**src/rtl/seq_port_alloc_pipe.sv**
```systemverilog
// Pipelined output-port allocator: one flit per stage, multicast capped,
// deflection from a per-set rotating pointer, drop when nothing is free.
module seq_port_alloc_pipe #(
  parameter int NUM_OUT  = 4,
  parameter int NUM_FLIT = 4,
  parameter int MAX_COPY = 3,
  parameter int CNT_W    = 3
) (
  input  logic                         clk,
  input  logic                         reset,
  input  logic                         in_valid,
  output logic                         in_ready,
  input  logic [NUM_FLIT-1:0]          in_fvalid,
  input  logic [NUM_FLIT-1:0]          in_mc,
  input  logic [NUM_FLIT*NUM_OUT-1:0]  in_ppv,
  input  logic [NUM_OUT-1:0]           in_avail,
  output logic                         out_valid,
  input  logic                         out_ready,
  output logic [NUM_FLIT*NUM_OUT-1:0]  out_alloc,
  output logic [NUM_FLIT-1:0]          out_defl,
  output logic [NUM_FLIT-1:0]          out_drop,
  output logic [NUM_OUT-1:0]           out_avail,
  output logic [CNT_W-1:0]             out_count
);

  localparam int PW = (NUM_OUT > 1) ? $clog2(NUM_OUT) : 1;
  localparam int AW = NUM_FLIT * NUM_OUT;

  typedef struct packed {
    logic                vld;
    logic [NUM_FLIT-1:0] fv;
    logic [NUM_FLIT-1:0] mc;
    logic [AW-1:0]       ppv;
    logic [AW-1:0]       alloc;
    logic [NUM_FLIT-1:0] defl;
    logic [NUM_FLIT-1:0] drop;
    logic [NUM_OUT-1:0]  avail;
    logic [PW-1:0]       dptr;
    logic [CNT_W-1:0]    cnt;
  } stage_t;

  stage_t        st  [NUM_FLIT];
  stage_t        nxt [NUM_FLIT];
  stage_t        inRec;
  logic [PW-1:0] dptr;
  logic          adv;

  // Returns {drop, defl, grant} for one flit against the live avail vector.
  function automatic logic [NUM_OUT+1:0] allocFlit(
    input logic               fv,
    input logic               mc,
    input logic [NUM_OUT-1:0] ppv,
    input logic [NUM_OUT-1:0] avail,
    input logic [PW-1:0]      ptr
  );
    logic [NUM_OUT-1:0] cand;
    logic [NUM_OUT-1:0] grant;
    logic               defl;
    logic               drop;
    logic               found;
    int                 n;
    int                 lim;
    int                 idx;
    cand  = ppv & avail;
    grant = '0;
    defl  = 1'b0;
    drop  = 1'b0;
    found = 1'b0;
    n     = 0;
    lim   = mc ? MAX_COPY : 1;
    if (fv && ppv != '0) begin
      if (cand != '0) begin
        for (int i = 0; i < NUM_OUT; i++) begin
          if (cand[i] && n < lim) begin
            grant[i] = 1'b1;
            n++;
          end
        end
      end else begin
        for (int j = 0; j < NUM_OUT; j++) begin
          idx = (int'(ptr) + j) % NUM_OUT;
          if (!found && avail[idx]) begin
            grant[idx] = 1'b1;
            found      = 1'b1;
          end
        end
        defl = found;
        drop = !found;
      end
    end
    return {drop, defl, grant};
  endfunction

  // Applies flit k's allocation to a set record.
  function automatic stage_t stepFlit(input stage_t s, input int k);
    stage_t               r;
    logic [NUM_OUT+1:0]   a;
    logic [NUM_OUT-1:0]   g;
    logic [CNT_W-1:0]     pc;
    r  = s;
    a  = allocFlit(s.fv[k], s.mc[k], s.ppv[k*NUM_OUT +: NUM_OUT],
                   s.avail, s.dptr);
    g  = a[NUM_OUT-1:0];
    pc = '0;
    for (int i = 0; i < NUM_OUT; i++) pc = pc + CNT_W'(g[i]);
    r.alloc[k*NUM_OUT +: NUM_OUT] = g;
    r.defl[k] = a[NUM_OUT];
    r.drop[k] = a[NUM_OUT+1];
    r.avail   = s.avail & ~g;
    r.cnt     = s.cnt + pc;
    return r;
  endfunction

  assign adv      = ~out_valid | out_ready;
  assign in_ready = adv;

  // Fresh set record; fields only populated for a real set.
  always_comb begin
    inRec     = '0;
    inRec.vld = in_valid;
    if (in_valid) begin
      inRec.fv    = in_fvalid;
      inRec.mc    = in_mc;
      inRec.ppv   = in_ppv;
      inRec.avail = in_avail;
      inRec.dptr  = dptr;
    end
  end

  // Each stage allocates its own flit from the previous stage's record.
  always_comb begin
    for (int k = 0; k < NUM_FLIT; k++) begin
      nxt[k] = stepFlit((k == 0) ? inRec : st[(k == 0) ? 0 : k-1], k);
    end
  end

  // Stage registers shift together; pointer advances per accepted set.
  always_ff @(posedge clk) begin
    if (!reset) begin
      for (int k = 0; k < NUM_FLIT; k++) st[k] <= '0;
      dptr <= '0;
    end else if (adv) begin
      for (int k = 0; k < NUM_FLIT; k++) st[k] <= nxt[k];
      if (in_valid) begin
        dptr <= (dptr == PW'(NUM_OUT-1)) ? '0 : dptr + PW'(1);
      end
    end
  end

  assign out_valid = st[NUM_FLIT-1].vld;
  assign out_alloc = st[NUM_FLIT-1].alloc;
  assign out_defl  = st[NUM_FLIT-1].defl;
  assign out_drop  = st[NUM_FLIT-1].drop;
  assign out_avail = st[NUM_FLIT-1].avail;
  assign out_count = st[NUM_FLIT-1].cnt;

endmodule
```
**config.mk**
```make
export PLATFORM = ihp-sg13g2
export DESIGN_NAME = seq_port_alloc_pipe
export DESIGN_NICKNAME = d
export VERILOG_FILES = /design/src/rtl/seq_port_alloc_pipe.sv
export SDC_FILE = /design/constraint.sdc
export NUM_CORES = 1
export LEC_CHECK = 0
export ABC_CLOCK_PERIOD_IN_PS = 3000
export BUFFER_PORTS_ARGS = -buffer_cell sg13g2_buf_2
export CORE_ASPECT_RATIO = 0.6
export CORE_UTILIZATION = 55
export DETAILED_ROUTE_END_ITERATION = 12
export PLACE_DENSITY = 0.77
export SYNTH_ARGS = -nofsm -noshare
export SYNTH_HDL_FRONTEND = slang
export SYNTH_SLANG_ARGS = --single-unit
```
**constraint.sdc**
```tcl
create_clock -name clk -period 3 [get_ports clk]
set_clock_uncertainty 0.05 [all_clocks]
set_input_delay 0.6 -clock clk [delete_from_list [all_inputs] [get_ports clk]]
set_output_delay 0.6 -clock clk [all_outputs]
set_load 0.005 [all_outputs]
```
==> results.yml, run 1 <==
status:
  outcome: "finished, violations left"
  violations: "fanout limit"
yosys:
  synthTopCellsByArea: "dfrbpq_1 (51%), nand2_1 (9.4%), a21oi_1 (8.3%)"
  synth_top_area_cell: "dfrbpq_1"
  avgSynthCellArea_um2: 15.0
  synth_top_area_share: 0.509
  ys_types: 31
  yosysWarnings: 1
  synth_area_um2: 13000
  yosys_register_bits: 135
  synthCells: 865
  synth_seq_area_share: 0.509
power:
  ir_drop_mv: 4.55
  p_leak_nw: 531
  power_mw: 4.92
  p_per_area_nw_per_um2: 309
global_routing:
  grt_max_degree: 17
  antenna_found_initial: 0
  use_metal4: 0
  gr-total-overflow: 0
  use_metal2: 0.208
  metal3_usage: 0.162
  grt_pass1_wl_um: 39800
  grt.total_usage: 0.0913
  grt_busiest_layer: "Metal2"
  first_global_vias: 6679
hold_path:
  hold_class: "reg -> reg"
  min_to: "st[3][18]"
  hold_start: "st[3][18]"
  hold_depth: 2
drt:
  ant_nets: 0
  drt_iter0_markers: 399
  vias: 6275
  routed_wl_um: 24200
  via_per_inst: 5.64
  drc_errors: 0
  post_drt_wl_per_cell_um: 21.7
  first_pass_iters: 4
placement:
  globalplace.congestion: 0.480
  io_buffers: 64
  detailed_place_hpwl_um: 17700
cts:
  cts.sinks: 135
  h-tree-depth: 5
  clk_path_buf_depth: 3
  cts_buffers: 49
  cts_tree: "done"
  cts_resized: 0
  cts_root_buf: "buf_8"
  clkLatencyLatePin_ps: 360
  postCtsSetupBuffers: 0
  path_clk_slew_ps: 20
  cts_hold_buf: 0
setup_path:
  worstReg2RegEnd: "st[1][1]"
  cpLargestDelayFamily: "buffers and inverters"
  critical_path.max_stage_delay_ps: 220
  regToRegStartpoint: "st[0][5]"
  critPathMostFrequentCell: "buf_1"
  reg2reg_depth: 10
  cp-start-kind: "primary input"
  crit_fanout: 8
  endpoint_kind: "register"
  worstPathArrival_ps: 2130
  cp_cell_sequence: "buf_2 -> nor2b_1 -> buf_1 -> buf_1 -> buf_1 -> buf_1 -> buf_1 -> buf_1 -> nand2_1 -> a21oi_1"
  worst_ep_required_time_ps: 3180
  path_buf_inv: 7
  worst_path_max_delay_cell: "nor2b_1"
  timing_worst_setup_path_type: "in -> reg"
  rrSetupSlack_ps: 1080
floorplan:
  pin_count: 65
  tapCellCount: 0
  row_count: 31
  initial_core_util: 0.561
  die_w_um: 233
  die_y_um: 154
  core_um2: 23200
  dieArea_um2: 36000
timing:
  drv_fanout: 1
  fmax_mhz: 512
  worst_slew_pin_slew_ps: 509
  drv_slew: 0
  setup_violations: 0
  period_minus_slack_ps: 1950
  tns_ps: 0
  fin_crit_sh: 0.651
  slew_headroom: 0.797
  hold_viol: 0
  grt_setup_unrepaired: "no"
layout:
  drive_gt1_frac: 0.104
  fillCellCount: 1161
  regArea_um2: 6610
  diodes: 0
  multi_input_area_um2: 5490
  utilization: 0.688
  syn_to_final_growth_pct: 22.8
  nNetsFinal: 1139
flow_run:
  cap_violations: 0
-- state kept, by name (all words and copies together) (netlist names) --
signal,count
dptr,2
st,133
-- cell usage in the layout, fill, tap and decap left out, types with 2 or more instances in the layout --
cell,n
a21o_1,20
a21oi_1,119
a21oi_2,2
a221oi_1,5
a22oi_1,38
and2_1,14
and3_1,2
and4_1,4
buf_1,71
buf_16,16
buf_2,64
buf_8,33
dfrbpq_1,135
inv_1,48
mux2_1,2
nand2_1,168
nand2b_1,10
nand3_1,32
nand4_1,13
nor2_1,69
nor2b_1,6
nor3_1,21
nor4_1,4
o21ai_1,42
or2_1,13
or3_1,2
or4_1,5
tiehi,135
xnor2_1,14
xor2_1,3
-- final cells by class --
cell class,instances,share of cell area
clock buffers,49,0.0943
clock inverters,7,0.00239
inverters,41,0.0140
multi-input cells,610,0.344
flip-flops and latches,135,0.415
tie cells,135,0.0614
repair buffers,135,0.0687
-- per-layer routing --
| layer | routed length [um] | share of wire | vias to the layer above |
|---|---|---|---|
| Metal4 | 323 | 0.013 | 2 |
| Metal2 | 12000 | 0.50 | 2805 |
| Metal5 | 2 | 0.000083 | - |
| Metal3 | 11900 | 0.49 | 89 |
| Metal1 | - | - | 3379 |
-- kinds of logic after synthesis --
group,count (synthesis),share of synthesized area
and+or+nand+nor,365,0.230
AOI/OAI and AO/OA,226,0.172
DFF,135,0.509
buffers and inverters,119,0.0673
xor gates and xnor gates,17,0.0190
muxes,2,0.00279
other,1,0.000559
-- report_power, final --
group | switching, mW | internal [mW]
combinational | 0.106 | 0.0575
sequential | 0.0225 | 2.48
clock | 0.667 | 1.58
-- how the worst max path moves through the flow --
| stage | start | end | slack (ps) | cells after the start |
|---|---|---|---|---|
| floorplan | in_avail[2] | st[0][1] | 1090 | 11 |
| global placement | out_ready | st[3][27] | 790 | 10 |
| detailed placement | out_ready | st[2][25] | 690 | 10 |
| CTS | out_ready | st[2][25] | 1060 | 10 |
| global route | out_ready | st[2][25] | 900 | 10 |
| finish | out_ready | st[3][22] | 1050 | 10 |
-- synth_stat cells (all sizes together) --
cell type,instances
xnor2,14
and4,4
mux2,2
tiehi,1
dfrbpq,135
nand2,169
a21o,20
nor2b,6
nor3,21
nor4,4
nor2,69
nand4,13
or4,5
a21oi,121
or2,13
nand3,32
or3,2
and3,2
a22oi,38
o21ai,42
nand3b,1
a221oi,5
xor2,3
and2,14
buf,78
inv,41
nand2b,10
-- per-stage QoR --
step                cell area (um2)  setup slack, ps  hold WS, ps  std cells
finish                        15900             1050          239       1112
global route                  15900              897          253       1112
CTS                           15900             1060          237       1112
detailed placement            14400              688          236       1056
global placement              14400              789          233       1056
floorplan                     14000             1090          223        999
-- tightest hold or removal path: cells and delay by family, from the launching register on --
kind	cells	cell delay (ps)
simple gates	1	30
compound gates	1	50
flops	1	170
No activity file was read; power rests on OpenSTA's default activity.
==> run 2: changes to the inputs <==
ABC_CLOCK_PERIOD_IN_PS = 2000   (was 3000)
clock period = 2 ns   (was 3 ns; I/O delays follow)
==> run 2 against run 1 <==
  * The run still ends with fanout limit unresolved
  * Routed wire length decreased by 3.8%
  * Die area stayed put
  * Sequential share of layout area down 0.27 points
  * Power up 49%
  * Critical path depth shrank 1
  * Largest power group unchanged
  * Highest routed layer unchanged
==> results.yml, run 2 (same netlist as run 1, synthesis figures left out) <==
status:
  outcome: "finished, violations left"
  violations: "fanout limit"
layout:
  regArea_um2: 6610
  fillCellCount: 1113
  largest_register: "st"
  final_cell_mix: "nand2_1 (168), dfrbpq_1 (135), tiehi (135)"
  syn_to_final_growth_pct: 23.6
  drive_gt1_frac: 0.108
  reg_top3: "st: 133 flops, dptr: 2 flops"
  mostFrequentLayoutCell: "nand2_1"
  largest_register_ffs: 133
  diodes: 0
  nNetsFinal: 1152
  final_cells: 1125
  multi_input_area_um2: 5490
cts:
  postCtsSetupBuffers: 0
  clk_path_buf_depth: 3
  path_clk_slew_ps: 20
  clkLatencyLatePin_ps: 360
  cts_hold_buf: 0
  cts.sinks: 135
  h-tree-depth: 5
  cts_tree: "done"
  cts_resized: 0
  cts_buffers: 49
  cts_root_buf: "buf_8"
timing:
  slew_headroom: 0.832
  layout_setup_ws_ps: 202
  hold_viol: 0
  fmax_mhz: 556
  worst_slew_pin_slew_ps: 422
  fin_crit_sh: 0.899
  drv_fanout: 1
  setup_violations: 0
  period_minus_slack_ps: 1800
  tns_ps: 0
  grt_setup_unrepaired: "no"
  drv_slew: 0
floorplan:
  die_y_um: 154
  pin_count: 65
  dieArea_um2: 36000
  die_w_um: 233
  initial_core_util: 0.561
  tapCellCount: 0
  core_um2: 23200
  row_count: 31
global_routing:
  first_global_vias: 6678
  grt_pass1_wl_um: 38600
  gr-total-overflow: 0
  grt_max_degree: 17
  grt.total_usage: 0.0878
  antenna_found_initial: 0
placement:
  io_buffers: 64
  detailed_place_hpwl_um: 17600
  dpl.cell_count: 1069
  globalplace.congestion: 0.488
  preCtsSetupSlack_ps: 187
drt:
  via_per_inst: 5.59
  wl_metal4_um: 345
  drc_errors: 0
  vias: 6294
  metal2_length_um: 11600
  drt_iter0_markers: 378
  post_drt_wl_per_cell_um: 20.7
  first_pass_iters: 4
  top_layer_used: "Metal5"
  routed_wl_um: 23200
  metal3_wirelength_um: 11200
  ant_nets: 0
setup_path:
  critPathMostFrequentCell: "a22oi_1"
  crit_fanout: 8
  endpoint_kind: "register"
  path_buf_inv: 0
  cpLargestDelayFamily: "compound AO/OA/AOI/OAI gates"
  worstPathArrival_ps: 1990
  cp_cell_sequence: "a22oi_1 -> and2_1 -> nand4_1 -> a22oi_1 -> nor3_1 -> a21o_1 -> a221oi_1 -> xnor2_1 -> a21oi_1"
  worst_path_max_delay_cell: "a22oi_1"
  cp-start-kind: "register"
  worst_ep_required_time_ps: 2190
  critical_path.max_stage_delay_ps: 290
  timing_worst_setup_path_type: "reg -> reg"
flow_run:
  cap_violations: 0
hold_path:
  hold_class: "in -> reg"
power:
  p_per_area_nw_per_um2: 458
  p_leak_nw: 540
  ir_drop_mv: 6.79
==> run 2: final timing paths <==
check        startpoint   endpoint  slack [ps]  cells after the start
max            st[2][7]   st[3][1]         200                      9
max reg2reg    st[2][7]   st[3][1]         200                      9
min reg2reg   st[1][52]  st[2][52]         240                      2
min           in_ppv[4]  st[0][37]         160                      3
==> run 2: area by class of cell <==
class,count,area share
tie,135,0.0610
inverter,41,0.0139
clock inverter,7,0.00237
sequential,135,0.412
clock buffer,49,0.0937
multi-input combinational,610,0.342
timing repair buffer,148,0.0747
==> run 2: report_power, final <==
group	internal, mW	switching (mW)
registers	3.73	0.0319
clock network	2.38	0.970
logic	0.0880	0.158
==> run 2: routing by layer <==
metal   global-route usage  up-vias
Metal5                   0        -
Metal4                   0        4
Metal3               0.155       96
Metal2               0.201     2788
Metal1                   -     3406
==> run 2: worst register-to-register path, delay by kind of cell, from the launching register on <==
family / cells / stage delay [ps]
AO/OA/AOI/OAI: 5 / 840
XOR/XNOR: 1 / 130
AND/OR/NAND/NOR: 3 / 420
flip-flops: 1 / 230
==> run 2: through the flow <==
| stage | power [mW] | instance area (um2) | hold WS (ps) | utilization |
|---|---|---|---|---|
| final | 7.35 | 16100 | 164 | 0.693 |
| after global routing | 7.55 | 16100 | 147 | 0.693 |
| after CTS | 7.37 | 16100 | 138 | 0.693 |
| after detailed placement | 4.02 | 14500 | 237 | 0.626 |
| after global placement | 4.02 | 14500 | 233 | 0.626 |
| after floorplan | 3.95 | 14000 | 223 | - |
==> run 3: changes to the inputs <==
BUFFER_PORTS_ARGS = -buffer_cell sg13g2_buf_1   (was -buffer_cell sg13g2_buf_2)
==> run 3 against run 2 <==
  * The flow still finishes with violations (fanout limit)
  * Register-to-register slack is essentially flat
  * First-iteration DRC count is 21% lower
  * Flip-flop and latch count is the same
  * Critical path depth is the same
  * Non-clock buffer count decreased by 4
  * Clock-buffer cell count did not move
  * Sequential share of layout area up 0.39 points
  * Fmax is 0.26% higher
  * Hold slack lost 6.4 ps
  * Combinational power is 2% lower
  * Critical endpoint unchanged
==> results.yml, run 3 (same netlist as run 1, synthesis figures left out) <==
power:
  switchingPower_mw: 1.17
  p_per_area_nw_per_um2: 462
  pwr-share-comb: 0.033
  clockPowerShare: 0.456
  ir_drop_mv: 17.1
  sw_frac_of_total: 0.159
  p_leak_nw: 535
  power.share.sequential: 0.511
  power.internal_mw: 6.18
setup_path:
  endpoint_kind: "register"
  crit_fanout: 8
  cp-start-kind: "register"
  reg2reg_depth: 9
  timing_worst_setup_path_type: "reg -> reg"
  rrSetupSlack_ps: 210
  regToRegStartpoint: "st[2][7]"
  worst_ep_required_time_ps: 2190
  worstReg2RegEnd: "st[3][1]"
  worstPathArrival_ps: 1980
floorplan:
  initial_core_util: 0.561
  die_y_um: 154
  die_w_um: 233
  core_um2: 23200
  row_count: 31
  dieArea_um2: 36000
  pin_count: 65
  tapCellCount: 0
cts:
  cts.sinks: 135
  cts_hold_buf: 0
  postCtsSetupBuffers: 0
  clk_path_buf_depth: 3
  cts_resized: 0
  cts_tree: "done"
  clkLatencyLatePin_ps: 360
  cts_root_buf: "buf_8"
  path_clk_slew_ps: 20
  cts_buffers: 49
  h-tree-depth: 5
timing:
  slew_headroom: 0.794
  fin_crit_sh: 0.897
  tns_ps: 0
  drv_slew: 0
  setup_violations: 0
  worst_slew_pin_slew_ps: 515
  drv_fanout: 1
  grt_setup_unrepaired: "no"
  fmax_mhz: 558
  period_minus_slack_ps: 1790
  layout_setup_ws_ps: 207
  holdWs_ps: 157
  hold_viol: 0
layout:
  syn_to_final_growth_pct: 22.4
  diodes: 0
  utilization: 0.686
  largest_register_ffs: 133
  drive_gt1_frac: 0.0473
  final_cell_mix: "nand2_1 (168), buf_1 (143), dfrbpq_1 (135), tiehi (135), a21oi_1 (119)"
  reg_top3: "st: 133 flops, dptr: 2 flops"
  largest_register: "st"
  nNetsFinal: 1148
  mostFrequentLayoutCell: "nand2_1"
flow_run:
  cap_violations: 0
drt:
  drc_errors: 0
  first_pass_iters: 4
  ant_nets: 0
  vias: 6295
  metal3_wirelength_um: 11500
  routed_wl_um: 24100
  drt_iter0_markers: 300
  metal2_length_um: 12300
  wl_metal4_um: 374
  via_per_inst: 5.62
  post_drt_wl_per_cell_um: 21.5
global_routing:
  gr-total-overflow: 0
  first_global_vias: 6631
  antenna_found_initial: 0
  grt_max_degree: 17
  grt.total_usage: 0.0906
  grt_pass1_wl_um: 39600
placement:
  preCtsSetupSlack_ps: 122
  io_buffers: 64
  globalplace.congestion: 0.491
  detailed_place_hpwl_um: 18100
status:
  violations: "fanout limit"
  outcome: "finished, violations left"
hold_path:
  hold_start: "in_mc[3]"
  min_to: "st[0][52]"
  hold_class: "in -> reg"
  hold_depth: 3
## run 3: power groups by stage
stage          combinational [mW]  sequential [mW]  clock, mW
3_5_place_dp                0.232             3.79          0
4_1_cts                     0.234             3.76       3.39
3_3_place_gp                0.228             3.78          0
5_1_grt                     0.273             3.76       3.53
6_report                    0.241             3.76       3.35
2_1_floorplan               0.184             3.77          0
## run 3: final cells by class
class                      count  area (um2)
clock buffer                  49        1500
tie                          135         980
multi-input combinational    610        5490
clock inverter                 7        38.1
inverter                      41         223
timing repair buffer         144        1050
fill                        1168        7270
sequential                   135        6610
## run 3: routing by layer
layer,vias up,GRT usage,share of wire
Metal2,2794,0.213,0.51
Metal3,101,0.155,0.48
Metal4,2,0,0.015
Metal5,-,0,0.00021
Metal1,3398,-,-
## run 3: worst max-delay path by stage
stage | start | to | slack [ps] | depth (start not counted)
finish | st[2][7] | st[3][1] | 210 | 9
global placement | in_ppv[0] | st[0][1] | 190 | 10
global route | st[0][5] | st[1][1] | 40 | 10
floorplan | in_avail[2] | st[0][1] | 290 | 11
CTS | st[0][5] | st[1][1] | 200 | 10
detailed placement | in_avail[2] | st[0][1] | 120 | 10
## run 3: critical path, cell delays in order, from the launching register on
cell and delay [ps]:
dfrbpq_1 230, a22oi_1 190, and2_1 130, nand4_1 190
a22oi_1 290, nor3_1 120, a21o_1 120, a221oi_1 150
xnor2_1 120, a21oi_1 80
## run 3: through the flow
stage | area (um2) | std cells | power, mW
floorplan | 14000 | 999 | 3.95
global placement | 14400 | 1065 | 4.01
detailed placement | 14400 | 1065 | 4.02
CTS | 15900 | 1121 | 7.38
global route | 15900 | 1121 | 7.56
finish | 15900 | 1121 | 7.35
